<file path="config.mk">
export PLATFORM = asap7
export DESIGN_NAME = typing_test_ctrl_flat
export DESIGN_NICKNAME = d
export VERILOG_FILES = /design/src/rtl/typing_test_ctrl_if.sv /design/src/rtl/typing_test_ctrl.sv /design/src/flat_wrapper.sv
export SDC_FILE = /design/constraint.sdc
export NUM_CORES = 1
export LEC_CHECK = 0
export BUFFER_PORTS_ARGS = -buffer_cell BUFx4_ASAP7_75t_R
export CAP_MARGIN = 30
export CORE_MARGIN = 1.2
export CORE_UTILIZATION = 25
export CORNER = TC
export DETAILED_ROUTE_END_ITERATION = 8
export GPL_ROUTABILITY_DRIVEN = 0
export SYNTH_ARGS = -nofsm -noshare
export SYNTH_HDL_FRONTEND = slang
export SYNTH_SLANG_ARGS = --single-unit
export TNS_END_PERCENT = 20
</file>
<file path="constraint.sdc">
# times in ps, capacitances in fF
create_clock -name clk -period 1570 [get_ports clk]
set_clock_uncertainty 15 [all_clocks]
set_input_delay 157 -clock clk [delete_from_list [all_inputs] [get_ports clk]]
set_output_delay 157 -clock clk [all_outputs]
set_load 2 [all_outputs]
</file>
<file path="src/rtl/typing_test_ctrl_if.sv">
// Keypad/tick/random-word inputs and the score/display outputs of the typing-test controller.
interface typing_test_ctrl_if #(
    parameter int WORD_DIGITS = 4
) ();
    logic                     sec_tick;
    logic                     key_valid;
    logic [3:0]               key_code;
    logic [4*WORD_DIGITS-1:0] rand_digits;
    logic [1:0]               state;
    logic                     goal_mode;
    logic [4*WORD_DIGITS-1:0] disp_digits;
    logic [WORD_DIGITS-1:0]   disp_en;
    logic [15:0]              words_done;
    logic [15:0]              elapsed;
    logic [6:0]               acc_pct;
    logic [15:0]              wpm;
    logic                     result_valid;
    logic                     done;

    modport master (
        output sec_tick, key_valid, key_code, rand_digits,
        input  state, goal_mode, disp_digits, disp_en, words_done, elapsed,
               acc_pct, wpm, result_valid, done
    );

    modport slave (
        input  sec_tick, key_valid, key_code, rand_digits,
        output state, goal_mode, disp_digits, disp_en, words_done, elapsed,
               acc_pct, wpm, result_valid, done
    );
endinterface

</file>
<file path="src/rtl/typing_test_ctrl.sv">
// Typing-test controller: goal entry, word/time-goal test with per-key scoring, and accuracy/WPM
// on one shared restoring divider. Key effects show one cycle after the press; divider jobs take DIV_W cycles.
module typing_test_ctrl #(
    parameter int WORD_DIGITS = 4,
    parameter int GOAL_DIGITS = 4,
    parameter int DIV_W       = 24
) (
    input  logic              clk,
    input  logic              rst_n,
    typing_test_ctrl_if.slave bus
);
    localparam int PTR_W   = (WORD_DIGITS > 1) ? $clog2(WORD_DIGITS) : 1;
    localparam int ENTRY_W = 4 * GOAL_DIGITS;
    localparam int WORD_W  = 4 * WORD_DIGITS;
    localparam int DEN_W   = 17;    // correct+missed can exceed 16 bits once both counters are large
    localparam int CNT_W   = $clog2(DIV_W + 1);
    localparam logic [PTR_W-1:0] PTR_TOP = PTR_W'(WORD_DIGITS - 1);

    typedef enum logic [1:0] {S_SELECT = 2'd0, S_TEST = 2'd1, S_RESULT = 2'd2} state_t;
    typedef enum logic {J_ACC = 1'b0, J_WPM = 1'b1} job_t;

    state_t               state_q;
    job_t                 div_job_q;
    logic                 goal_mode_q, key_prev_q, done_q, rv_q;
    logic [ENTRY_W-1:0]   entry_q;
    logic [15:0]          goal_q, correct_q, missed_q, words_q, elapsed_q, wpm_q;
    logic [WORD_W-1:0]    word_q;
    logic [PTR_W-1:0]     ptr_q;
    logic [WORD_DIGITS-1:0] en_q;
    logic [6:0]           acc_q;
    logic                 div_busy_q, acc_pend_q, wpm_pend_q;
    logic [CNT_W-1:0]     div_cnt_q;
    logic [DEN_W-1:0]     div_rem_q, div_den_q;
    logic [DIV_W-1:0]     div_quo_q;

    logic                 key_ev, is_digit, in_test, quit, hit, miss, word_fin, tick, finish;
    logic                 start, leave, acc_req;
    logic [3:0]           cur_digit;
    logic [15:0]          correct_nx, missed_nx, words_nx, elapsed_nx, wpm_sat;
    logic [DIV_W-1:0]     acc_num, wpm_num, quo_step;
    logic [DEN_W-1:0]     acc_den, rem_step;
    logic [DEN_W:0]       rem_sh, diff;
    logic [WORD_W-1:0]    disp;

    function automatic logic [15:0] sat_inc(input logic [15:0] v);
        return (v == 16'hFFFF) ? v : v + 16'd1;
    endfunction

    function automatic logic [15:0] bcd_to_bin(input logic [ENTRY_W-1:0] e);
        logic [15:0] v;
        v = '0;
        for (int i = GOAL_DIGITS - 1; i >= 0; i--)
            v = v * 16'd10 + 16'(e[4*i +: 4]);
        return v;
    endfunction

    always_comb begin
        key_ev    = bus.key_valid & ~key_prev_q;
        is_digit  = (bus.key_code <= 4'd9);
        cur_digit = '0;
        for (int i = 0; i < WORD_DIGITS; i++)
            if (ptr_q == PTR_W'(i)) cur_digit = word_q[4*i +: 4];
        in_test  = (state_q == S_TEST);
        quit     = in_test & key_ev & (bus.key_code == 4'hB);
        hit      = in_test & key_ev & is_digit & (bus.key_code == cur_digit);
        miss     = in_test & key_ev & is_digit & (bus.key_code != cur_digit);
        word_fin = hit & (ptr_q == '0);
        tick     = in_test & bus.sec_tick;
        start    = (state_q == S_SELECT) & key_ev & (bus.key_code == 4'hA) & (entry_q != '0);
        leave    = (state_q == S_RESULT) & key_ev & (bus.key_code == 4'hB);

        correct_nx = hit      ? sat_inc(correct_q) : correct_q;
        missed_nx  = miss     ? sat_inc(missed_q)  : missed_q;
        words_nx   = word_fin ? sat_inc(words_q)   : words_q;
        elapsed_nx = tick     ? sat_inc(elapsed_q) : elapsed_q;
        // A completing word is counted before the end test, so a simultaneous tick and word both land.
        finish = in_test & ~quit &
                 ((~goal_mode_q & word_fin & (words_nx == goal_q)) |
                  (goal_mode_q & tick & (elapsed_nx == goal_q)));
        acc_req = acc_pend_q | hit | miss | finish;

        acc_num = DIV_W'(32'(correct_nx) * 32'd100);
        acc_den = DEN_W'(correct_nx) + DEN_W'(missed_nx);
        wpm_num = DIV_W'(32'(words_q) * 32'd60);

        rem_sh   = {div_rem_q, div_quo_q[DIV_W-1]};
        diff     = rem_sh - {1'b0, div_den_q};
        quo_step = {div_quo_q[DIV_W-2:0], ~diff[DEN_W]};
        rem_step = diff[DEN_W] ? rem_sh[DEN_W-1:0] : diff[DEN_W-1:0];
        wpm_sat  = (quo_step > DIV_W'(16'hFFFF)) ? 16'hFFFF : quo_step[15:0];

        disp = '0;
        for (int i = 0; i < WORD_DIGITS && i < GOAL_DIGITS; i++)
            disp[4*i +: 4] = entry_q[4*i +: 4];
        if (state_q != S_SELECT) disp = word_q;
    end

    always_ff @(posedge clk) begin
        if (!rst_n) begin
            state_q     <= S_SELECT;
            goal_mode_q <= 1'b0;
            key_prev_q  <= 1'b0;
            done_q      <= 1'b0;
            rv_q        <= 1'b0;
            entry_q     <= '0;
            goal_q      <= '0;
            correct_q   <= '0;
            missed_q    <= '0;
            words_q     <= '0;
            elapsed_q   <= '0;
            wpm_q       <= '0;
            acc_q       <= '0;
            word_q      <= '0;
            ptr_q       <= PTR_TOP;
            en_q        <= '1;
            div_busy_q  <= 1'b0;
            div_job_q   <= J_ACC;
            acc_pend_q  <= 1'b0;
            wpm_pend_q  <= 1'b0;
            div_cnt_q   <= '0;
            div_rem_q   <= '0;
            div_den_q   <= '0;
            div_quo_q   <= '0;
        end else begin
            key_prev_q <= bus.key_valid;
            done_q     <= 1'b0;

            if (div_busy_q) begin
                div_rem_q <= rem_step;
                div_quo_q <= quo_step;
                div_cnt_q <= div_cnt_q + 1'b1;
                if (div_cnt_q == CNT_W'(DIV_W - 1)) begin
                    div_busy_q <= 1'b0;
                    if (div_job_q == J_ACC) acc_q <= quo_step[6:0];
                    else begin
                        wpm_q <= wpm_sat;
                        rv_q  <= 1'b1;
                    end
                end
                if (hit | miss | finish) acc_pend_q <= 1'b1;
            end else if (acc_req) begin
                acc_pend_q <= 1'b0;
                if (acc_den == '0) acc_q <= '0;
                else begin
                    div_busy_q <= 1'b1;
                    div_job_q  <= J_ACC;
                    div_cnt_q  <= '0;
                    div_rem_q  <= '0;
                    div_quo_q  <= acc_num;
                    div_den_q  <= acc_den;
                end
            end else if (wpm_pend_q) begin
                wpm_pend_q <= 1'b0;
                if (elapsed_q == '0) begin
                    wpm_q <= '0;
                    rv_q  <= 1'b1;
                end else begin
                    div_busy_q <= 1'b1;
                    div_job_q  <= J_WPM;
                    div_cnt_q  <= '0;
                    div_rem_q  <= '0;
                    div_quo_q  <= wpm_num;
                    div_den_q  <= {1'b0, elapsed_q};
                end
            end

            case (state_q)
                S_SELECT: begin
                    if (key_ev) begin
                        if (is_digit) entry_q <= ENTRY_W'({entry_q, bus.key_code});
                        else if (bus.key_code == 4'hB) entry_q <= '0;
                        else if (bus.key_code == 4'hC) goal_mode_q <= ~goal_mode_q;
                        else if (start) begin
                            goal_q  <= bcd_to_bin(entry_q);
                            word_q  <= bus.rand_digits;
                            ptr_q   <= PTR_TOP;
                            state_q <= S_TEST;
                        end
                    end
                end
                S_TEST: begin
                    if (quit) state_q <= S_SELECT;
                    else begin
                        correct_q <= correct_nx;
                        missed_q  <= missed_nx;
                        words_q   <= words_nx;
                        elapsed_q <= elapsed_nx;
                        if (hit) begin
                            if (word_fin) begin
                                word_q <= bus.rand_digits;
                                ptr_q  <= PTR_TOP;
                                en_q   <= '1;
                            end else begin
                                en_q[ptr_q] <= 1'b0;
                                ptr_q       <= ptr_q - 1'b1;
                            end
                        end
                        if (finish) begin
                            state_q    <= S_RESULT;
                            done_q     <= 1'b1;
                            en_q       <= '0;
                            wpm_pend_q <= 1'b1;
                        end
                    end
                end
                S_RESULT: if (leave) state_q <= S_SELECT;
                default:  state_q <= S_SELECT;
            endcase

            // Entering or leaving a test wipes statistics and abandons any divide in flight.
            if (start | quit | leave) begin
                correct_q  <= '0;
                missed_q   <= '0;
                words_q    <= '0;
                elapsed_q  <= '0;
                acc_q      <= '0;
                wpm_q      <= '0;
                rv_q       <= 1'b0;
                en_q       <= '1;
                div_busy_q <= 1'b0;
                acc_pend_q <= 1'b0;
                wpm_pend_q <= 1'b0;
            end
        end
    end

    assign bus.state        = state_q;
    assign bus.goal_mode    = goal_mode_q;
    assign bus.disp_digits  = disp;
    assign bus.disp_en      = en_q;
    assign bus.words_done   = words_q;
    assign bus.elapsed      = elapsed_q;
    assign bus.acc_pct      = acc_q;
    assign bus.wpm          = wpm_q;
    assign bus.result_valid = rv_q;
    assign bus.done         = done_q;
endmodule

</file>
<file path="src/flat_wrapper.sv">
// flat-port wrapper written by rule: the top's interface ports become plain ports
module typing_test_ctrl_flat 
#(
    parameter int WORD_DIGITS = 4,
    parameter int GOAL_DIGITS = 4,
    parameter int DIV_W       = 24
)
  (clk, rst_n, bus_sec_tick, bus_key_valid, bus_key_code, bus_rand_digits, bus_state, bus_goal_mode, bus_disp_digits, bus_disp_en, bus_words_done, bus_elapsed, bus_acc_pct, bus_wpm, bus_result_valid, bus_done);
  typing_test_ctrl_if #(.WORD_DIGITS(WORD_DIGITS)) bus_i ();
  input  logic clk;
  input  logic rst_n;
  input wire logic [$bits(bus_i.sec_tick)-1:0] bus_sec_tick;
  input wire logic [$bits(bus_i.key_valid)-1:0] bus_key_valid;
  input wire logic [$bits(bus_i.key_code)-1:0] bus_key_code;
  input wire logic [$bits(bus_i.rand_digits)-1:0] bus_rand_digits;
  output wire logic [$bits(bus_i.state)-1:0] bus_state;
  output wire logic [$bits(bus_i.goal_mode)-1:0] bus_goal_mode;
  output wire logic [$bits(bus_i.disp_digits)-1:0] bus_disp_digits;
  output wire logic [$bits(bus_i.disp_en)-1:0] bus_disp_en;
  output wire logic [$bits(bus_i.words_done)-1:0] bus_words_done;
  output wire logic [$bits(bus_i.elapsed)-1:0] bus_elapsed;
  output wire logic [$bits(bus_i.acc_pct)-1:0] bus_acc_pct;
  output wire logic [$bits(bus_i.wpm)-1:0] bus_wpm;
  output wire logic [$bits(bus_i.result_valid)-1:0] bus_result_valid;
  output wire logic [$bits(bus_i.done)-1:0] bus_done;
  assign bus_i.sec_tick = bus_sec_tick;
  assign bus_i.key_valid = bus_key_valid;
  assign bus_i.key_code = bus_key_code;
  assign bus_i.rand_digits = bus_rand_digits;
  assign bus_state = bus_i.state;
  assign bus_goal_mode = bus_i.goal_mode;
  assign bus_disp_digits = bus_i.disp_digits;
  assign bus_disp_en = bus_i.disp_en;
  assign bus_words_done = bus_i.words_done;
  assign bus_elapsed = bus_i.elapsed;
  assign bus_acc_pct = bus_i.acc_pct;
  assign bus_wpm = bus_i.wpm;
  assign bus_result_valid = bus_i.result_valid;
  assign bus_done = bus_i.done;
  typing_test_ctrl #(.WORD_DIGITS(WORD_DIGITS), .GOAL_DIGITS(GOAL_DIGITS), .DIV_W(DIV_W)) u_core (.clk(clk), .rst_n(rst_n), .bus(bus_i));
endmodule
</file>
<file path="asap7_excerpts/config.mk">
# From asap7/config.mk (excerpt)
# The design's config.mk overrides what is set with ?=.
export DONT_USE_CELLS          = *x1p*_ASAP7* *xp*_ASAP7*
export DONT_USE_CELLS          += SDF* ICG*
export MIN_ROUTING_LAYER       ?= M2
export MIN_CLK_ROUTING_LAYER   ?= M4
export MAX_ROUTING_LAYER       ?= M7
</file>
<file path="asap7_excerpts/tech.lef">
# From asap7/lef/asap7_tech_1x_201209.lef (excerpt)
LAYER M2
  TYPE ROUTING ;
  DIRECTION HORIZONTAL ;
  WIDTH 0.018 ;
  PITCH 0.045 0.036 ;
END M2
LAYER M3
  TYPE ROUTING ;
  DIRECTION VERTICAL ;
  PITCH 0.036 ;
  WIDTH 0.018 ;
END M3
LAYER M4
  TYPE ROUTING ;
  DIRECTION HORIZONTAL ;
  PITCH 0.048 ;
  WIDTH 0.024 ;
END M4
LAYER M5
  TYPE ROUTING ;
  DIRECTION VERTICAL ;
  PITCH 0.048 ;
  WIDTH 0.024 ;
END M5
LAYER M6
  TYPE ROUTING ;
  DIRECTION HORIZONTAL ;
  PITCH 0.064 ;
  WIDTH 0.032 ;
END M6
LAYER M7
  TYPE ROUTING ;
  DIRECTION VERTICAL ;
  PITCH 0.064 ;
  WIDTH 0.032 ;
  TYPE ROUTING ;
  DIRECTION VERTICAL ;
END M7
# From asap7/lef/asap7sc7p5t_28_R_1x_220121a.lef (excerpt)
SITE asap7sc7p5t
  CLASS CORE ;
  SIZE 0.054 BY 0.270 ;
END asap7sc7p5t
</file>
<file path="asap7_excerpts/setRC.tcl">
# From asap7/setRC.tcl (excerpt)
# kohm/um and fF/um, for estimates until the routed wires are extracted.
set_layer_rc -layer M2 -resistance 4.62311E-02 -capacitance 1.84542E-01
set_layer_rc -layer M3 -resistance 3.63251E-02 -capacitance 1.53955E-01
set_layer_rc -layer M4 -resistance 2.03083E-02 -capacitance 1.89434E-01
set_layer_rc -layer M5 -resistance 1.93005E-02 -capacitance 1.71593E-01
set_layer_rc -layer M6 -resistance 1.18619E-02 -capacitance 1.76146E-01
set_layer_rc -layer M7 -resistance 1.25311E-02 -capacitance 1.47030E-01
set_wire_rc -signal -resistance 3.23151E-02 -capacitance 1.73323E-01
set_wire_rc -clock -resistance 5.13971E-02 -capacitance 1.44549E-01
</file>
<file path="asap7_excerpts/cells.lib">
/* Parts of the Liberty data used for synthesis and timing (excerpt, values as in the source). It
   holds, for a selection of cell families, the type with the most total area after synthesis (run
   1). Some cells of the worst setup path after layout (run 1) are included. Delay tables are given
   for some arcs of that path. Where several tables fit an arc's edges, the slowest sets its delay;
   tables that set no delay on this path are left out. The other tables are samples, cut to their
   first index points. Units and nominal conditions, the same in each file, are given once.
   Everything else is left out. */
/* asap7/lib/NLDM/asap7sc7p5t_OA_RVT_TT_nldm_211120.lib.gz */
library (asap7sc7p5t_OA_RVT_TT_nldm_211120) {
  delay_model : table_lookup;
  capacitive_load_unit (1,ff);
  leakage_power_unit : "1pW";
  time_unit : "1ps";
  voltage_unit : "1V";
  input_threshold_pct_fall : 50;
  input_threshold_pct_rise : 50;
  nom_temperature : 25;
  nom_voltage : 0.7;
  output_threshold_pct_fall : 50;
  output_threshold_pct_rise : 50;
  slew_lower_threshold_pct_fall : 10;
  slew_lower_threshold_pct_rise : 10;
  slew_upper_threshold_pct_fall : 90;
  slew_upper_threshold_pct_rise : 90;
  operating_conditions (PVT_0P7V_25C) {
    process : 1;
    temperature : 25;
    voltage : 0.7;
  }
  cell (OA211x2_ASAP7_75t_R) {
    area : 0.11664;
    leakage_power () {
      value : 158.446;
    }
    pin (Y) {
      direction : output;
      function : "(A1 * B * C) + (A2 * B * C)";
    }
    pin (A1) {
      direction : input;
      capacitance : 0.488092;
    }
    pin (A2) {
      direction : input;
      capacitance : 0.516908;
    }
    pin (B) {
      direction : input;
      capacitance : 0.393812;
    }
    pin (C) {
      direction : input;
      capacitance : 0.404454;
    }
  }
}
/* asap7/lib/NLDM/asap7sc7p5t_SEQ_RVT_TT_nldm_220123.lib */
library (asap7sc7p5t_SEQ_RVT_TT_nldm_220123) {
  power_lut_template (passive_power_template_7x1) {
    variable_1 : input_transition_time;
  }
  cell (DFFHQNx1_ASAP7_75t_R) {
    area : 0.2916;
    leakage_power () {
      value : 229.737;
    }
    pin (QN) {
      direction : output;
      function : "IQN";
    }
    pin (CLK) {
      direction : input;
      capacitance : 0.474736;
      internal_power () {
        when : "(!D * !QN)";
        fall_power (passive_power_template_7x1) {
          index_1 ("5, 10");
          values ( \
            "0.573837, 0.570405" \
          );
        }
      }
    }
    pin (D) {
      direction : input;
      capacitance : 0.558822;
    }
    ff (IQN,IQNN) {
      clocked_on : "CLK";
      next_state : "!D";
    }
  }
}
/* asap7/lib/NLDM/asap7sc7p5t_SIMPLE_RVT_TT_nldm_211120.lib.gz */
library (asap7sc7p5t_SIMPLE_RVT_TT_nldm_211120) {
  lu_table_template (delay_template_7x7_x1) {
    variable_1 : input_net_transition;
    variable_2 : total_output_net_capacitance;
  }
  power_lut_template (power_template_7x7_x1) {
    variable_1 : input_transition_time;
    variable_2 : total_output_net_capacitance;
  }
  cell (AND2x2_ASAP7_75t_R) {
    area : 0.08748;
    pin (Y) {
      direction : output;
      function : "(A * B)";
      timing () {
        related_pin : "B";
        timing_sense : positive_unate;
        timing_type : combinational;
        cell_rise (delay_template_7x7_x1) {
          index_1 ("5, 10, 20, 40, 80, 160, 320");
          index_2 ("1.44, 2.88, 5.76, 11.52, 23.04, 46.08, 92.16");
          values ( \
            "19.3874, 22.9997, 29.2926, 41.028, 63.9819, 109.645, 200.823", \
            "21.042, 24.6474, 30.9179, 42.684, 65.5665, 111.298, 202.421", \
            "24.0901, 27.6689, 33.958, 45.7099, 68.6626, 114.338, 205.529", \
            "29.1856, 32.8519, 39.2134, 50.9233, 73.883, 119.549, 210.757", \
            "35.9253, 39.6315, 46.0417, 57.8838, 80.9535, 126.654, 217.862", \
            "44.7857, 48.6958, 55.1477, 66.9493, 90.0904, 136.087, 227.247", \
            "55.5272, 59.9823, 66.7524, 78.5316, 101.355, 147.208, 238.648" \
          );
        }
      }
    }
    pin (A) {
      direction : input;
      capacitance : 0.483326;
    }
    pin (B) {
      direction : input;
      capacitance : 0.526322;
    }
  }
  cell (FAx1_ASAP7_75t_R) {
    area : 0.20412;
    pin (CON) {
      direction : output;
      function : "(!A * !B) + (!A * !CI) + (!B * !CI)";
    }
    pin (SN) {
      direction : output;
      function : "(A * B * !CI) + (A * !B * CI) + (!A * B * CI) + (!A * !B * !CI)";
      timing () {
        related_pin : "CI";
        timing_sense : non_unate;
        timing_type : combinational;
        cell_fall (delay_template_7x7_x1) {
          index_1 ("5, 10, 20, 40, 80, 160, 320");
          index_2 ("0.72, 1.44, 2.88, 5.76, 11.52, 23.04, 46.08");
          values ( \
            "36.7449, 50.4959, 77.5302, 131.435, 238.676, 453.394, 883.359", \
            "38.0219, 51.8179, 79.0035, 132.937, 240.497, 455.188, 885.15", \
            "40.9192, 54.6979, 82.2491, 136.04, 243.568, 458.322, 888.175", \
            "47.3049, 60.9557, 88.4718, 142.082, 249.458, 464.778, 894.464", \
            "57.1755, 72.532, 101.212, 154.739, 262.214, 477.259, 907.135", \
            "71.4704, 90.1304, 123.225, 181.182, 288.497, 502.744, 932.583", \
            "90.6232, 113.997, 154.368, 223.209, 340.79, 554.762, 982.931" \
          );
        }
      }
    }
    pin (A) {
      direction : input;
      capacitance : 1.82696;
    }
    pin (B) {
      direction : input;
      capacitance : 1.99671;
    }
    pin (CI) {
      direction : input;
      capacitance : 1.49446;
    }
  }
  cell (NAND2x1_ASAP7_75t_R) {
    area : 0.08748;
    leakage_power () {
      value : 91.2355;
    }
    pin (Y) {
      direction : output;
      function : "(!A) + (!B)";
    }
    pin (A) {
      direction : input;
      capacitance : 0.990183;
    }
    pin (B) {
      direction : input;
      capacitance : 0.990331;
    }
  }
  cell (XNOR2x2_ASAP7_75t_R) {
    area : 0.16038;
    leakage_power () {
      value : 236.537;
    }
    pin (Y) {
      direction : output;
      function : "(A * B) + (!A * !B)";
      internal_power () {
        related_pin : "B";
        when : "!A";
        rise_power (power_template_7x7_x1) {
          index_1 ("5, 10, 20");
          index_2 ("1.44, 2.88, 5.76");
          values ( \
            "0.489691, 0.497529, 0.505231", \
            "0.485732, 0.493245, 0.500665", \
            "0.479902, 0.487415, 0.495257" \
          );
        }
      }
    }
    pin (A) {
      direction : input;
      capacitance : 0.972655;
    }
    pin (B) {
      direction : input;
      capacitance : 0.940348;
    }
  }
  cell (XOR2x2_ASAP7_75t_R) {
    area : 0.16038;
    pin (Y) {
      direction : output;
      function : "(A * !B) + (!A * B)";
      timing () {
        related_pin : "B";
        timing_sense : positive_unate;
        timing_type : combinational;
        when : "!A";
        cell_fall (delay_template_7x7_x1) {
          index_1 ("5, 10, 20, 40, 80, 160, 320");
          index_2 ("1.44, 2.88, 5.76, 11.52, 23.04, 46.08, 92.16");
          values ( \
            "26.3163, 29.9413, 35.8471, 46.0976, 65.2589, 102.847, 177.77", \
            "27.651, 31.2675, 37.1848, 47.4353, 66.589, 104.188, 179.11", \
            "30.3008, 33.9203, 39.8273, 50.0869, 69.2423, 106.842, 181.77", \
            "35.2004, 38.8317, 44.7506, 55.0237, 74.188, 111.751, 186.679", \
            "42.8682, 46.6986, 52.813, 63.2617, 82.516, 120.114, 195.041", \
            "54.2925, 58.3857, 64.789, 75.5366, 94.9384, 132.657, 207.524", \
            "70.1534, 74.7262, 81.6988, 92.8974, 112.552, 150.291, 225.404" \
          );
        }
      }
    }
    pin (A) {
      direction : input;
      capacitance : 0.920837;
    }
    pin (B) {
      direction : input;
      capacitance : 0.972031;
    }
  }
}
</file>
Word-level counts from Yosys, hierarchy flattened
Cells that the tools add are included.
{"block": "word_totals", "ff_bits": 214, "input_bits": 24, "output_inout_bits": 80, "word_cells": 254}
{"block": "op_classes", "add_sub_neg": 11, "multipliers": 5, "n_lt_le_gt_ge": 4, "n_eq_ne": 36, "muxes": 104, "bitwise": 39, "n_reduce_logical": 31}
{"cell": "2-to-1 mux 16 bit", "n": 26}
{"cell": "2-to-1 mux 17 bit", "n": 10}
{"cell": "2-to-1 mux 24 bit", "n": 5}
{"cell": "adder 16 x 1 -> 16 bit, second input constant", "n": 4}
{"cell": "== test 16 bit, second input constant", "n": 4}
{"cell": "adder 16 x 4 -> 16 bit", "n": 3}
{"cell": "2-to-1 mux 7 bit", "n": 5}
{"cell": "== test 16 bit", "n": 2}
{"cell": "multiplier 16 x 3 -> 15 bit, second input constant", "n": 2}
{"cell": "2-to-1 mux 2 bit", "n": 16}
{"cell": "case mux 16 bit (2 select lines)", "n": 1}
{"cell": "2-to-1 mux 4 bit", "n": 7}
{"cell": "2-to-1 mux 1 bit", "n": 26}
{"cell": "2-to-1 mux 5 bit", "n": 5}
{"cell": "> comparator 24 x 16 -> 1 bit, second input constant", "n": 1}
{"cell": "multiplier 16 x 5 -> 21 bit, second input constant", "n": 1}
{"cell": "multiplier 16 x 4 -> 20 bit, second input constant", "n": 1}
{"cell": "inequality test 2 bit, second input constant", "n": 10}
{"cell": "AND 1 bit", "n": 19}
{"cell": "nonzero test 2 bit", "n": 9}
{"cell": "subtractor 18 x 17 -> 18 bit", "n": 1}
{"cell": "adder 16 x 16 -> 17 bit", "n": 1}
{"cell": "logical NOT 17 bit", "n": 1}
{"cell": "logical NOT 16 bit", "n": 1}
{"cell": "other kinds (37)", "n": 69}

Logic depth before layout (Yosys ltp)
Gate-level depths: netlist (run 1).
{"block": "depth", "ltp_word": 19, "ltp_mapped": 27, "depth_no_buf": 26}

Worst setup path after synthesis (run 1)
No wires, ideal clock.
{"block": "synth_path", "kind": "register -> register", "start": "reg u_core.entry_q[13]", "end": "reg u_core.goal_q[13]", "setup_ps": 20.2, "t_arrival_ps": 938.5, "required_time_ps": 1534.8, "slack_ps": 596.3, "path_stages_with_launch": 27, "n_path_buf": 2, "synth_period_minus_slack_ps": 973.7, "path_cell_list": "DFFHQNx1 BUFx2 INVx1 FAx1 INVx1 FAx1 BUFx2 XNOR2x2 XNOR2x2 XNOR2x2 XOR2x2 FAx1 INVx1 FAx1 FAx1 XOR2x2 XNOR2x2 FAx1 INVx1 FAx1 XNOR2x2 XNOR2x2 AND3x1 AND2x2 FAx1 NAND2x1 OA211x2"}
{"block": "synth_between", "elab_chain_cells": 6, "word_cells_on_any_way": 9, "cone_classes": "add/sub (3); mul (3); bitwise (1); reduce/logical (2)"}
{"item": "start, declared", "line": "typing_test_ctrl.sv:25", "rtl": "logic [ENTRY_W-1:0] entry_q;"}
{"item": "start signal, assigned", "line": "typing_test_ctrl.sv:170", "rtl": "if (is_digit) entry_q <= ENTRY_W'({entry_q, bus.key_code});"}
{"item": "multiplier 4 x 3 -> 7 bit", "line": "typing_test_ctrl.sv:53", "rtl": "v = v * 16'd10 + 16'(e[4*i +: 4]);"}
{"item": "adder 16 x 4 -> 16 bit", "line": "typing_test_ctrl.sv:53"}
{"item": "multiplier 16 x 3 -> 15 bit", "line": "typing_test_ctrl.sv:53"}
{"item": "adder 16 x 4 -> 16 bit", "line": "typing_test_ctrl.sv:53"}
{"item": "multiplier 16 x 3 -> 15 bit", "line": "typing_test_ctrl.sv:53"}
{"item": "adder 16 x 4 -> 16 bit", "line": "typing_test_ctrl.sv:53"}
{"item": "end signal, assigned", "line": "typing_test_ctrl.sv:174", "rtl": "goal_q <= bcd_to_bin(entry_q);"}
{"item": "end, declared", "line": "typing_test_ctrl.sv:26", "rtl": "logic [15:0] goal_q, correct_q, missed_q, words_q, elapsed_q, wpm_q;"}
Parallel ways exist; a longest one is shown, timed or not.
A chain may end at the register's enable or synchronous reset.

Final worst setup path (run 1)
Ends and elaborated chain as after synthesis.

The excerpt's cells in the synthesized netlist (run 1)
{"cell": "DFFHQNx1", "n": 213, "total_area_um2": 62.111}
{"cell": "XNOR2x2", "n": 152, "total_area_um2": 24.378}
{"cell": "NAND2x1", "n": 168, "total_area_um2": 14.697}
{"cell": "OA211x2", "n": 111, "total_area_um2": 12.947}
{"cell": "AND2x2", "n": 134, "total_area_um2": 11.722}
{"cell": "FAx1", "n": 57, "total_area_um2": 11.635}
{"cell": "XOR2x2", "n": 37, "total_area_um2": 5.934}
{"cell": "other types (41)", "n": 1381, "total_area_um2": 126.948}
{"cell": "all cells", "n": 2253, "total_area_um2": 270.372}

Cell delays on the worst setup path of the routed design (run 1)
With extracted wires. A load is pins plus wire; the timer also models wire resistance, so a delay can differ from the table's value at that load.
{"block": "layout_path_start", "kind": "register -> register", "launch_clk_at_ps": 85.6}
{"cell": "DFFHQNx1", "arc": "CLK to QN", "edges": "rise to rise", "input_wire_delay_ps": 0.0, "input_slew_ps": 15.6, "load_fF": 9.51, "cell_delay_ps": 91.4, "out_arrival_ps": 177.0}
{"cell": "INVx1", "arc": "A to Y", "edges": "rise to fall", "input_wire_delay_ps": 0.2, "input_slew_ps": 96.4, "load_fF": 5.50, "cell_delay_ps": 49.0, "out_arrival_ps": 226.2}
{"cell": "FAx1", "arc": "B to CON", "edges": "fall to rise", "input_wire_delay_ps": 0.2, "input_slew_ps": 58.9, "load_fF": 0.73, "cell_delay_ps": 35.9, "out_arrival_ps": 262.4}
{"cell": "INVx1", "arc": "A to Y", "edges": "rise to fall", "input_wire_delay_ps": 0.0, "input_slew_ps": 43.6, "load_fF": 1.58, "cell_delay_ps": 19.0, "out_arrival_ps": 281.4}
{"cell": "FAx1", "arc": "CI to CON", "edges": "fall to rise", "input_wire_delay_ps": 0.1, "input_slew_ps": 21.2, "load_fF": 10.59, "cell_delay_ps": 100.4, "out_arrival_ps": 381.9}
{"cell": "XNOR2x2", "arc": "B to Y", "edges": "rise to fall", "input_wire_delay_ps": 0.9, "input_slew_ps": 207.2, "load_fF": 0.89, "cell_delay_ps": 57.5, "out_arrival_ps": 440.3}
{"cell": "XNOR2x2", "arc": "B to Y", "edges": "fall to rise", "input_wire_delay_ps": 0.1, "input_slew_ps": 13.1, "load_fF": 1.00, "cell_delay_ps": 29.6, "out_arrival_ps": 470.0}
{"cell": "XNOR2x2", "arc": "B to Y", "edges": "rise to fall", "input_wire_delay_ps": 0.1, "input_slew_ps": 10.5, "load_fF": 2.07, "cell_delay_ps": 37.3, "out_arrival_ps": 507.4}
{"cell": "XOR2x2", "arc": "B to Y", "edges": "fall to fall", "input_wire_delay_ps": 0.1, "input_slew_ps": 15.7, "load_fF": 2.03, "cell_delay_ps": 30.6, "out_arrival_ps": 538.1}
{"cell": "FAx1", "arc": "B to CON", "edges": "fall to rise", "input_wire_delay_ps": 0.1, "input_slew_ps": 17.8, "load_fF": 0.68, "cell_delay_ps": 24.1, "out_arrival_ps": 562.4}
{"cell": "INVx1", "arc": "A to Y", "edges": "rise to fall", "input_wire_delay_ps": 0.0, "input_slew_ps": 36.8, "load_fF": 1.57, "cell_delay_ps": 17.6, "out_arrival_ps": 580.0}
{"cell": "FAx1", "arc": "CI to CON", "edges": "fall to rise", "input_wire_delay_ps": 0.2, "input_slew_ps": 19.7, "load_fF": 2.18, "cell_delay_ps": 34.7, "out_arrival_ps": 614.9}
{"cell": "FAx1", "arc": "CI to SN", "edges": "rise to fall", "input_wire_delay_ps": 0.2, "input_slew_ps": 59.5, "load_fF": 3.64, "cell_delay_ps": 108.2, "out_arrival_ps": 723.2}
{"cell": "XOR2x2", "arc": "A to Y", "edges": "fall to rise", "input_wire_delay_ps": 0.2, "input_slew_ps": 109.0, "load_fF": 3.33, "cell_delay_ps": 58.3, "out_arrival_ps": 781.8}
{"cell": "XNOR2x2", "arc": "B to Y", "edges": "rise to fall", "input_wire_delay_ps": 0.1, "input_slew_ps": 22.6, "load_fF": 2.05, "cell_delay_ps": 40.2, "out_arrival_ps": 822.2}
{"cell": "FAx1", "arc": "B to CON", "edges": "fall to rise", "input_wire_delay_ps": 0.1, "input_slew_ps": 14.3, "load_fF": 0.66, "cell_delay_ps": 22.8, "out_arrival_ps": 845.1}
{"cell": "INVx1", "arc": "A to Y", "edges": "rise to fall", "input_wire_delay_ps": 0.0, "input_slew_ps": 38.8, "load_fF": 2.24, "cell_delay_ps": 21.2, "out_arrival_ps": 866.4}
{"cell": "FAx1", "arc": "CI to CON", "edges": "fall to rise", "input_wire_delay_ps": 0.1, "input_slew_ps": 24.5, "load_fF": 1.72, "cell_delay_ps": 32.7, "out_arrival_ps": 899.2}
{"cell": "XNOR2x2", "arc": "A to Y", "edges": "rise to fall", "input_wire_delay_ps": 0.1, "input_slew_ps": 51.2, "load_fF": 0.88, "cell_delay_ps": 43.6, "out_arrival_ps": 942.9}
{"cell": "XNOR2x2", "arc": "B to Y", "edges": "fall to rise", "input_wire_delay_ps": 0.1, "input_slew_ps": 10.2, "load_fF": 2.70, "cell_delay_ps": 32.6, "out_arrival_ps": 975.6}
{"cell": "AND3x1", "arc": "B to Y", "edges": "rise to rise", "input_wire_delay_ps": 0.2, "input_slew_ps": 18.1, "load_fF": 1.63, "cell_delay_ps": 30.4, "out_arrival_ps": 1006.2}
{"cell": "AND2x2", "arc": "B to Y", "edges": "rise to rise", "input_wire_delay_ps": 0.2, "input_slew_ps": 20.9, "load_fF": 1.52, "cell_delay_ps": 24.5, "out_arrival_ps": 1030.8}
{"cell": "FAx1", "arc": "CI to SN", "edges": "rise to fall", "input_wire_delay_ps": 0.1, "input_slew_ps": 12.2, "load_fF": 1.01, "cell_delay_ps": 44.2, "out_arrival_ps": 1075.1}
{"cell": "NAND2x1", "arc": "A to Y", "edges": "fall to rise", "input_wire_delay_ps": 0.1, "input_slew_ps": 34.8, "load_fF": 0.47, "cell_delay_ps": 18.6, "out_arrival_ps": 1093.7}
{"cell": "OA211x2", "arc": "B to Y", "edges": "rise to rise", "input_wire_delay_ps": 0.0, "input_slew_ps": 20.7, "load_fF": 0.76, "cell_delay_ps": 28.8, "out_arrival_ps": 1122.5}
{"block": "layout_path_end", "t_arrival_ps": 1122.6, "required_time_ps": 1626.9, "slack_ps": 504.3}

==> results.md, run 1 <==
- Final net count: around 2300
- Ys async rst share: 0%
- CTS Root Cell: BUFx8
- Vias in the first global route: between 15000 and 20000
- Worst-Margin Slew: ~230 ps
- Most common cell in the netlist: INVx1
- Hold_sp: u_core.bus.result_valid$_SDFFE_PP0P_
- Final Non-Filler Cells: 2562
- Max frequency: roughly 940 MHz
- Max clock buf depth: 3
- Die Area: around 1200 µm²
- Hold Crit Endpoint: u_core.bus.result_valid$_SDFFE_PP0P_
- Reg power frac: 51.6%
- Synth area leaders: DFFHQNx1 23%, XNOR2x2 9.0%, NAND2x1 5.4%, OA211x2 4.8%, AND2x2 4.3%
- Post-Route WL: 6700 µm
- Synthesized net count: 2334
- Design area: approximately 290 µm²
- Hold Crit Class: reg -> reg
- Area after DPL: around 280 µm²
- Largest net degree at the start of global routing: 80
- Setup TNS: 0 ps
- Drt pass-1 iters: 4
- Cells after DPL: about 2500
- Worst rel slew slack: 29.5%
- CP arrival: 1123 ps
- Comb pwr share: about 5.6%
- RR Endpoint: u_core.goal_q[13]$_SDFFE_PN0P_
- Worst Slack Setup Final: just over 500 ps
- Core region area: approximately 1100 µm²
- Post-synth top area share: 23.0%
- Setup Buffers After CTS: 0
- Initial DRC Count: slightly above 500
- WL M2: ~2900 µm
- Final Hold Fails: 0
- Clock Power Share: between 40% and 50%
- Cell area after synthesis: about 270 µm²
- I/O Buffers: 103
- Min Tclk post-route: 1066 ps
- TritonCTS clock tree: built
- P&R area growth vs syn: 5.74%
- Number of CTS-inserted buffers: 14
- Worst skew pair latency: approximately 87 ps
- Routed wl M4: between 600 and 700 µm
- Worst setup EP type: flop
- I/O pin total: roughly 100
- # fillers: about 4700
- Most instantiated cells after synthesis: 259 x INVx1, 213 x DFFHQNx1, 168 x NAND2x1, 152 x XNOR2x2, 134 x AND2x2
- Initial Util: between 20 and 30%
- CP startpoint kind: flop
- Resize count post-CTS: 0
- Pwr dens: about 1100 nW/µm²
- R2R cell count: 24
- Cell row count: approximately 120
- Static Leakage: 317 nW
- Routed length per instance: roughly 2.6 µm
- RSZ-0062 raised after global routing: no
- Post-synthesis register bit count: 213
- Critical setup path kind: reg -> reg
- Die height: 35.3 µm
- VDD IR-drop max: 880 µV
- Library cells used by synthesis: 48
- Die Span X: about 35 µm
- Hold_buf cts: 0
- M3 wire len: 3090 µm
- CTS H-Tree Depth: 1
- Avg Cell Area, Syn: between 0.1 and 0.15 µm²
- Gr ovfl total: 0
- Critical-path maximum fanout: 12
- Avg Vias per Cell: approximately 7.8
- Cell taking the most area after synthesis: DFFHQNx1
- DRC Markers: 0
- Pre-CTS setup slack: 501 ps
- Clock slew at reported path FFs: slightly below 20 ps
- Layout cell share with drive strength beyond 1: a little under two fifths
- Post-DP HPWL: 5190 µm
- Post-synthesis sequential area ratio: 23.0%
- Post-route ant nets: 0
- Max-cap violations: 0
- # setup viols final: 0
- Post-layout util: about a quarter
- Critical Path RT: approximately 1600 ps
- Reg2Reg Launch Point: u_core.entry_q[13]$_SDFFE_PN0P_
- Top_reg_cell synth: DFFHQNx1
- Vias: 19900
- Slew Limit Fails: 0
- Synth Warn #: 1
- Final worst path period share: about two thirds
- Ant. Diodes: 0
- Gr usage total: ~6.3%
- Hold Crit Depth: 1
- Net Sw Frac: between 20% and 30%
- Status: finished, final reports clean
- Switching power: 0.0729 mW
- Cell count after synthesis: about 2300
- First-pass GRT wire length: 9910 µm
- Internal power: 0.243 mW
- Worst R2R Setup Slack: 504 ps
- Clk sinks: roughly 210
## power groups by stage
| stage | Combinational [mW] | Clock, mW | Sequential (mW) |
|---|---|---|---|
| 3_3_place_gp | 0.0178 | 0 | 0.169 |
| 3_5_place_dp | 0.0177 | 0 | 0.169 |
| 5_1_grt | 0.0185 | 0.142 | 0.163 |
| 4_1_cts | 0.0178 | 0.137 | 0.163 |
| 6_report | 0.0177 | 0.135 | 0.163 |
| 2_1_floorplan | 0.0142 | 0 | 0.168 |
## logic make-up (layout without fill, tap and decap cells)
logic type,count (synthesis),in the layout,synth area share [%]
adders and majority gates,115,115,7.12
buffers and inverters,394,400,8.18
and+or+nand+nor,800,800,26.9
DFF,213,213,23.0
xor gates and xnor gates,191,191,11.3
AOI/OAI and AO/OA,540,540,23.5
## layout by cell type (no fill, tap or decap), types with 101 or more instances in the layout
cell	n
XNOR2x2	152
AO21x1	106
NAND2x1	168
DFFHQNx1	212
AND2x2	134
AND3x1	117
OA211x2	111
INVx1	259
OA21x2	113
BUFx4	103
NOR2x1	101
## cell type report
cell class,instances,area (µm²),area share [%]
Multi-Input combinational cell,1646,186,65.1
Sequential cell,213,62.1,21.7
Timing Repair Buffer,117,11.7,4.11
Inverter,260,11.4,3.98
Tap cell,303,8.84,3.09
Clock buffer,22,5.55,1.94
Clock inverter,1,0.117,0.0408
## critical path, cell delays in order (launching register included)
cell and delay (ps):
DFFHQNx1 91, INVx1 49, FAx1 36, INVx1 19
FAx1 100, XNOR2x2 58, XNOR2x2 30, XNOR2x2 37
XOR2x2 31, FAx1 24, INVx1 18, FAx1 35
FAx1 108, XOR2x2 58, XNOR2x2 40, FAx1 23
INVx1 21, FAx1 33, XNOR2x2 44, XNOR2x2 33
AND3x1 30, AND2x2 24, FAx1 44, NAND2x1 19
OA211x2 29
## flip-flops by register name, summed over array words and instances, names as in the netlist, 4 cells and up
name,cells
u_core.div_cnt_q,5
u_core.goal_q,15
u_core.div_quo_q,24
u_core.correct_q,16
u_core.div_rem_q,17
u_core.div_den_q,17
u_core.bus.acc_pct,7
u_core.word_q,16
u_core.entry_q,16
u_core.bus.wpm,16
u_core.bus.disp_en,4
u_core.bus.words_done,16
u_core.missed_q,16
u_core.bus.elapsed,16
## worst max-delay path by stage
stage                                          startpoint                        endpoint  slack, ps  cells past startpoint
after detailed placement  u_core.entry_q[13]$_SDFFE_PN0P_  u_core.goal_q[13]$_SDFFE_PN0P_        501                     24
final                     u_core.entry_q[13]$_SDFFE_PN0P_  u_core.goal_q[13]$_SDFFE_PN0P_        504                     24
after CTS                 u_core.entry_q[13]$_SDFFE_PN0P_  u_core.goal_q[13]$_SDFFE_PN0P_        500                     24
after floorplan           u_core.entry_q[13]$_SDFFE_PN0P_  u_core.goal_q[13]$_SDFFE_PN0P_        596                     26
after global placement    u_core.entry_q[13]$_SDFFE_PN0P_  u_core.goal_q[13]$_SDFFE_PN0P_        504                     24
after global routing      u_core.entry_q[13]$_SDFFE_PN0P_  u_core.goal_q[13]$_SDFFE_PN0P_        458                     24
## layer usage
metal,up-vias,GRT usage (%),part of all wire [%]
M1,7600,-,-
M2,11200,16.3,43
M3,1007,12.0,46
M4,87,1.47,9.2
M5,0,0.735,1.5
M6,0,0,0
M7,-,0,0
## metrics by stage
stage               hold slack (ps)  total power, mW
finish                         39.3            0.316
global route                   41.9            0.323
CTS                            40.2            0.318
detailed placement             40.1            0.187
global placement               39.5            0.187
floorplan                      37.2            0.183
(Power assumes the default switching activity.)
==> run 2: changes to the inputs <==
ABC_AREA = 1   (was unset)
clock period = 883 ps   (was 1570 ps; I/O delays follow)
==> run 2 against run 1 <==
  * Worst setup slack got worse by 470 ps
  * Hold slack got worse by 19 ps
  * Utilization increased by 0.38 points
  * Register-to-register slack got worse by 470 ps
  * Power increased by 86%
  * Maximum frequency increased by 26%
  * First-iteration DRC count decreased by 38%
  * Cell area increased by 14%
  * Sequential power increased by 79%
  * Non-clock buffer count increased by 32
  * Critical path depth increased by 3
==> results.md, run 2 <==
- Status: finished, final reports clean (unchanged)
- Hold Crit Class: in -> reg (was reg -> reg)
- Core region area: 1210 µm² (was 1070 µm²)
- Post-synth top area share: 20.3% (was 23.0%)
- # setup viols final: 0 (unchanged)
- XOR/XNOR Fraction of Synth Area: 8.82% (was 11.3%)
- I/O pin total: 104 (unchanged)
- Top flop regs: u_core.div_quo_q x24, u_core.div_den_q x17, u_core.div_rem_q x17 (unchanged)
- Avg Vias per Cell: 6.99 (was 7.78)
- Worst skew pair latency: 88 ps (was 87 ps)
- Gr usage total: 5.85% (was 6.27%)
- Most frequent cells in the layout: 453 x INVx1, 273 x NAND2x1, 259 x NOR2x1 (was 259 x INVx1, 212 x DFFHQNx1, 168 x NAND2x1)
- Reg2Reg Launch Point: u_core.ptr_q[0]$_SDFFE_PN1P_ (was u_core.entry_q[13]$_SDFFE_PN0P_)
- Static Leakage: 341 nW (was 317 nW)
- Avg Cell Area, Syn: 0.115 µm² (was 0.120 µm²)
- Cell count after synthesis: 2649 (was 2253)
- Vias: 21300 (was 19900)
- Clock slew at reported path FFs: 15 ps (was 19 ps)
- Min Tclk post-route: 847 ps (was 1066 ps)
- Setup TNS: 0 ps (unchanged)
- Routed length per instance: 2.26 µm (was 2.61 µm)
- Initial Util: 25.3% (was 25.2%)
- Largest family of logic cells by synthesized area: simple AND/OR/NAND/NOR gates (unchanged)
- M3 wire len: 3450 µm (was 3090 µm)
- VDD IR-drop max: 1140 µV (was 880 µV)
- Vias in the first global route: 19100 (was 17100)
- Most common cell after layout, fill and taps aside: INVx1 (unchanged)
- Critical Path RT: 936 ps (was 1627 ps)
- CTS H-Tree Depth: 1 (unchanged)
- Most instantiated cells after synthesis: 455 x INVx1, 274 x NAND2x1, 259 x NOR2x1, 213 x DFFHQNx1, 171 x OAI21x1 (was 259 x INVx1, 213 x DFFHQNx1, 168 x NAND2x1, 152 x XNOR2x2, 134 x AND2x2)
- Synth area leaders: DFFHQNx1 20%, NAND2x1 7.8%, NOR2x1 7.4%, XOR2x2 6.6%, OAI21x1 6.5% (was DFFHQNx1 23%, XNOR2x2 9.0%, NAND2x1 5.4%, OA211x2 4.8%, AND2x2 4.3%)
- Largest net degree at the start of global routing: 59 (was 80)
- Final net count: 2804 (was 2333)
- Crit-path slowest cell: DFFHQNx2 (was FAx1)
- Area after DPL: 318 µm² (was 280 µm²)
- DRC Markers: 0 (unchanged)
- Top_reg_cell synth: DFFHQNx1 (unchanged)
- First-pass GRT wire length: 10600 µm (was 9910 µm)
- Final hold slack: 20.1 ps (was 39.3 ps)
- Post-synthesis simple-gate area fraction: 33.0% (was 26.9%)
- Adder-Cell Fraction of Synth Area: 3.98% (was 7.12%)
- Max reg flops: 24 (unchanged)
- Largest Register: u_core.div_quo_q (unchanged)
- Critical path launch point: u_core.ptr_q[0]$_SDFFE_PN1P_ (was u_core.entry_q[13]$_SDFFE_PN0P_)
- Post-synthesis sequential area ratio: 20.3% (was 23.0%)
- CP startpoint kind: flop (unchanged)
- Slew Limit Fails: 0 (unchanged)
- Critical setup path kind: reg -> reg (unchanged)
- CP arrival: 900 ps (was 1123 ps)
- Synthesized net count: 2730 (was 2334)
- Worst rel slew slack: 26.6% (was 29.5%)
- Critical-path maximum fanout: 28 (was 12)
- Clk sinks: 213 (unchanged)
- TritonCTS clock tree: built (unchanged)
- Hold_sp: bus_key_valid (was u_core.bus.result_valid$_SDFFE_PP0P_)
- Post-synthesis register bit count: 213 (unchanged)
- Die Area: 1400 µm² (was 1250 µm²)
- Final worst path period share: 95.9% (was 67.9%)
- Design area: 326 µm² (was 286 µm²)
- Pwr dens: 1800 nW/µm² (was 1110 nW/µm²)
- WL M2: 2850 µm (was 2890 µm)
- Max frequency: 1180 MHz (was 938 MHz)
- Synth Warn #: 1 (unchanged)
- Layout cell share with drive strength beyond 1: 23.6% (was 38.1%)
- Routed wl M4: 518 µm (was 619 µm)
- Post-route ant nets: 0 (unchanged)
- Cell taking the most area after synthesis: DFFHQNx1 (unchanged)
- Worst setup EP type: flop (unchanged)
- RSZ-0062 raised after global routing: no (unchanged)
- Initial DRC Count: 323 (was 518)
- I/O Buffers: 103 (unchanged)
- Max clock buf depth: 3 (unchanged)
- Post-Route WL: 6910 µm (was 6700 µm)
- Gr ovfl total: 0 (unchanged)
- Number of CTS-inserted buffers: 15 (was 14)
- Hold_buf cts: 0 (unchanged)
- # fillers: 5417 (was 4720)
- Ys async rst share: 0% (unchanged)
- Max-cap violations: 0 (unchanged)
- Ant. Diodes: 0 (unchanged)
- Most common cell in the netlist: INVx1 (unchanged)
- Cell row count: 128 (was 121)
- Cell area after synthesis: 305 µm² (was 270 µm²)
- CP peak stage delay: 84 ps (was 108 ps)
- CTS Root Cell: BUFx8 (unchanged)
- Die Span X: 37.4 µm (was 35.3 µm)
- Final Hold Fails: 0 (unchanged)
- Drt pass-1 iters: 4 (unchanged)
- Worst-Margin Slew: 235 ps (was 225 ps)
- P&R area growth vs syn: 6.72% (was 5.74%)
- Most frequent cell on the critical path: AOI21x1 (was FAx1)
- Compound-cell area share of the yosys netlist: 23.8% (was 23.5%)
- Library cells used by synthesis: 46 (was 48)
- Post-DP HPWL: 5650 µm (was 5190 µm)
- Die height: 37.4 µm (was 35.3 µm)
run 2: cell count changes after synthesis, sizes merged, moves of 55 or more:
cell	delta
NOR2	+165
NAND3	+123
OA211	-66
AOI21	+120
INV	+209
NAND2	+117
XNOR2	-112
XOR2	+89
OAI21	+139
OR3	-55
OR2	-62
run 2: layout make-up:
type / instances / area [µm²] / share of cell area, %
multi-input combinational: 1875 / 213 / 65.2
sequential: 213 / 62.2 / 19.1
inverter: 469 / 20.9 / 6.40
timing repair buffer: 149 / 14.7 / 4.50
tap: 321 / 9.36 / 2.87
clock buffer: 22 / 5.79 / 1.78
clock inverter: 4 / 0.452 / 0.139
run 2: worst max-delay path, delay by kind of cell (launching register included):
family / cells / cell delay [ps]
compound gates: 7 / 132
xor+xnor: 1 / 39
buf+inv: 6 / 175
flops: 1 / 84
simple gates: 13 / 355
run 2: cell families (layout without fill, tap and decap cells):
| logic type | Yosys count | in the layout |
|---|---|---|
| XOR/XNOR | 168 | 168 |
| AND/OR/NAND/NOR | 994 | 994 |
| flip-flops | 213 | 213 |
| AO/OA/AOI/OAI | 652 | 652 |
| buffers and inverters | 561 | 644 |
| adder cells (fa/ha/maj) | 61 | 61 |
run 2: per-stage QoR:
step                      instances  util, %  worst slack [ps]  total power [mW]
after global routing           3053     27.0              2.09             0.600
after CTS                      3039     26.9              14.1             0.591
after detailed placement       3013     26.4              22.5             0.342
final                          3053     27.0              36.4             0.588
after floorplan                2649        -              50.8             0.333
after global placement         3013     26.4              33.2             0.342
run 2: final timing paths:
| path | to | slack, ps | cells after the start |
|---|---|---|---|
| min reg2reg | u_core.div_cnt_q[4]$_SDFFE_PN0P_ | 52 | 2 |
| max | u_core.div_rem_q[8]$_SDFFE_PN0P_ | 36 | 27 |
| max reg2reg | u_core.div_rem_q[8]$_SDFFE_PN0P_ | 36 | 27 |
| min | u_core.key_prev_q$_SDFF_PN0_ | 20 | 2 |
run 2: power by group:
part | internal (mW) | switching [mW]
sequential | 0.289 | 0.00258
combinational | 0.0157 | 0.0242
clock | 0.141 | 0.115
run 2: routing by layer:
metal | GRT usage, % | vias up | share of wire (%)
M1 | - | 8573 | -
M2 | 14.3 | 11900 | 41
M3 | 12.2 | 767 | 50
M4 | 1.22 | 78 | 7.5
M5 | 0.463 | 4 | 1.3
M6 | 0 | 0 | 0
M7 | 0 | - | 0
run 2: repair_timing:
action	4_1_cts	5_1_grt
endpoints found under the hold margin	0	0
endpoints found under the setup margin	0	67
resized for setup	0	4
setup buffers	0	14
==> run 3: changes to the inputs <==
CELL_PAD_IN_SITES_DETAIL_PLACEMENT = 0   (was unset)
CELL_PAD_IN_SITES_GLOBAL_PLACEMENT = 1   (was unset)
PLACE_DENSITY_LB_ADDON = 0.1   (was unset)
==> run 3 against run 2 <==
  * Utilization rose by 0.24 points
  * Sequential cell count did not move
  * Critical path depth stayed put
  * Worst setup slack gained 3.1 ps
  * Critical endpoint unchanged
  * Wire length is 23% higher
  * Sequential share of layout area shrank 0.17 points
  * Clock-buffer cell count grew 4
  * Final cell count rose by 0.36%
==> results.md, run 3 (synthesized netlist as in run 2, its figures left out) <==
- Status: finished, final reports clean (unchanged)
- Area after DPL: 320 µm² (was 318 µm²)
- Max-cap violations: 0 (unchanged)
- Critical Path RT: 944 ps (was 936 ps)
- CP startpoint kind: flop (unchanged)
- Post-Route WL: 8510 µm (was 6910 µm)
- CP peak stage delay: 83 ps (was 84 ps)
- Ant. Diodes: 0 (unchanged)
- Grt M4 use: 1.30% (was 1.22%)
- Final net count: 2814 (was 2804)
- Final Non-Filler Cells: 3064 (was 3053)
- Drt pass-1 iters: 4 (unchanged)
- Overall Power: 0.640 mW (was 0.588 mW)
- Die Area: 1400 µm² (unchanged)
- Critical setup path kind: reg -> reg (unchanged)
- Final hold slack: 19.8 ps (was 20.1 ps)
- Hold Crit Class: in -> reg (unchanged)
- Hold_buf cts: 0 (unchanged)
- Core region area: 1210 µm² (unchanged)
- Clk sinks: 213 (unchanged)
- # setup viols final: 0 (unchanged)
- Crit-path slowest cell: DFFHQNx2 (unchanged)
- Avg Vias per Cell: 7.05 (was 6.99)
- Worst-Margin Slew: 207 ps (was 235 ps)
- Max frequency: 1190 MHz (was 1180 MHz)
- Top flop regs: u_core.div_quo_q x24, u_core.div_den_q x17, u_core.div_rem_q x17 (unchanged)
- Largest net degree at the start of global routing: 54 (was 59)
- Worst rel slew slack: 35.3% (was 26.6%)
- RSZ-0062 raised after global routing: no (unchanged)
- Final Hold Fails: 0 (unchanged)
- Most used routing layer: M2 (unchanged)
- Gr ovfl total: 0 (unchanged)
- Final worst path period share: 95.5% (was 95.9%)
- # fillers: 5632 (was 5417)
- I/O pin total: 104 (unchanged)
- CP arrival: 905 ps (was 900 ps)
- Family with the most delay on the worst path: simple AND/OR/NAND/NOR gates (unchanged)
- Min Tclk post-route: 843 ps (was 847 ps)
- Critical-path maximum fanout: 29 (was 28)
- Most frequent cells in the layout: 453 x INVx1, 272 x NAND2x1, 259 x NOR2x1 (was 453 x INVx1, 273 x NAND2x1, 259 x NOR2x1)
- GRT M3 Usage: 15.1% (was 12.2%)
- First-pass GRT wire length: 12500 µm (was 10600 µm)
- Worst R2R Setup Slack: 40 ps (was 36 ps)
- Layout cell share with drive strength beyond 1: 24.0% (was 23.6%)
- Worst setup EP type: flop (unchanged)
- Die Span X: 37.4 µm (unchanged)
- Worst Slack Setup Final: 39.5 ps (was 36.4 ps)
- Cells after DPL: 3030 (was 3013)
- Max clock buf depth: 3 (unchanged)
- Most frequent cell on the critical path: NAND2x1 (was AOI21x1)
- DRC Markers: 0 (unchanged)
- Most common cell after layout, fill and taps aside: INVx1 (unchanged)
- Slew Limit Fails: 0 (unchanged)
- Vias in the first global route: 19800 (was 19100)
- Pwr dens: 1950 nW/µm² (was 1800 nW/µm²)
- Initial Util: 25.3% (unchanged)
- VDD IR-drop max: 1400 µV (was 1140 µV)
- CTS Root Cell: BUFx8 (unchanged)
- Number of CTS-inserted buffers: 16 (was 15)
- Clock slew at reported path FFs: 16 ps (was 15 ps)
- I/O Buffers: 103 (unchanged)
- Max reg flops: 24 (unchanged)
- P&R area growth vs syn: 7.67% (was 6.72%)
- Post-route ant nets: 0 (unchanged)
- Worst skew pair latency: 90 ps (was 88 ps)
- GR Util M2: 17.9% (was 14.3%)
- Setup TNS: 0 ps (unchanged)
- Vias: 21600 (was 21300)
- Routed length per instance: 2.78 µm (was 2.26 µm)
- Post-layout util: 27.3% (was 27.0%)
- Gr usage total: 7.25% (was 5.85%)
- TritonCTS clock tree: built (unchanged)
- Critical path buffer and inverter count: 6 (unchanged)
- Post-DP HPWL: 7040 µm (was 5650 µm)
- Static Leakage: 347 nW (was 341 nW)
- Die height: 37.4 µm (unchanged)
- Initial DRC Count: 337 (was 323)
- Cell row count: 128 (unchanged)
- Design area: 329 µm² (was 326 µm²)
- Largest Register: u_core.div_quo_q (unchanged)
- CTS H-Tree Depth: 1 (unchanged)
- Pre-CTS setup slack: 14.0 ps (was 22.5 ps)
run 3: cell count changes in the layout (fill, tap and decap cells not counted), sizes merged:
cell  before  now
BUF      171  184
INV      473  471
run 3: power by group:
group | internal [mW] | total (mW) | switching, mW
sequential | 0.289 | 0.292 | 0.00249
clock | 0.186 | 0.307 | 0.121
combinational | 0.0162 | 0.0414 | 0.0249
run 3: cell type report:
class	instances	area (µm²)	share of cell area, %
multi-input combinational	1875	213	64.7
tap	321	9.36	2.85
inverter	469	20.9	6.35
timing repair buffer	158	16.0	4.86
sequential	213	62.2	18.9
clock buffer	26	7.65	2.33
clock inverter	2	0.146	0.0443
run 3: worst paths after layout:
path,end,from,cells past startpoint
setup / recovery,u_core.div_rem_q[8]$_SDFFE_PN0P_,u_core.ptr_q[0]$_SDFFE_PN1P_,27
hold / removal,u_core.key_prev_q$_SDFF_PN0_,bus_key_valid,2
setup reg to reg,u_core.div_rem_q[8]$_SDFFE_PN0P_,u_core.ptr_q[0]$_SDFFE_PN1P_,27
hold reg to reg,u_core.div_cnt_q[4]$_SDFFE_PN0P_,u_core.div_cnt_q[4]$_SDFFE_PN0P_,2
run 3: layer usage:
metal | vias to the layer above | routed length [µm]
M1 | 8595 | -
M2 | 12300 | 3850
M3 | 584 | 4210
M4 | 75 | 332
M5 | 0 | 116
M6 | 0 | 0
M7 | - | 0
run 3: timing repair:
action / CTS / global route
setup buffers: 0 / 6
hold endpoints to repair: 0 / 0
resized for setup: 0 / 4
setup endpoints to repair: 0 / 68
run 3: worst reg2reg max path: stages (launching register included):
cell      delay [ps]
DFFHQNx2          83
BUFx3             44
NOR2x2            23
NAND2x1           14
NAND2x1           21
OAI21x1           14
NAND2x1           22
NOR2x2            22
NAND2x2           25
BUFx3             35
NOR2x2            26
BUFx3             41
NAND3x1           38
NAND2x1           24
XOR2x2            41
NAND2x1           12
INVx1             12
NAND2x1           11
NOR2x1            15
NAND3x1           11
AOI21x1           41
NOR2x2            47
OA21x2            36
INVx1             14
OAI21x1           36
BUFx10            51
NAND3x1           44
AOI21x1           14
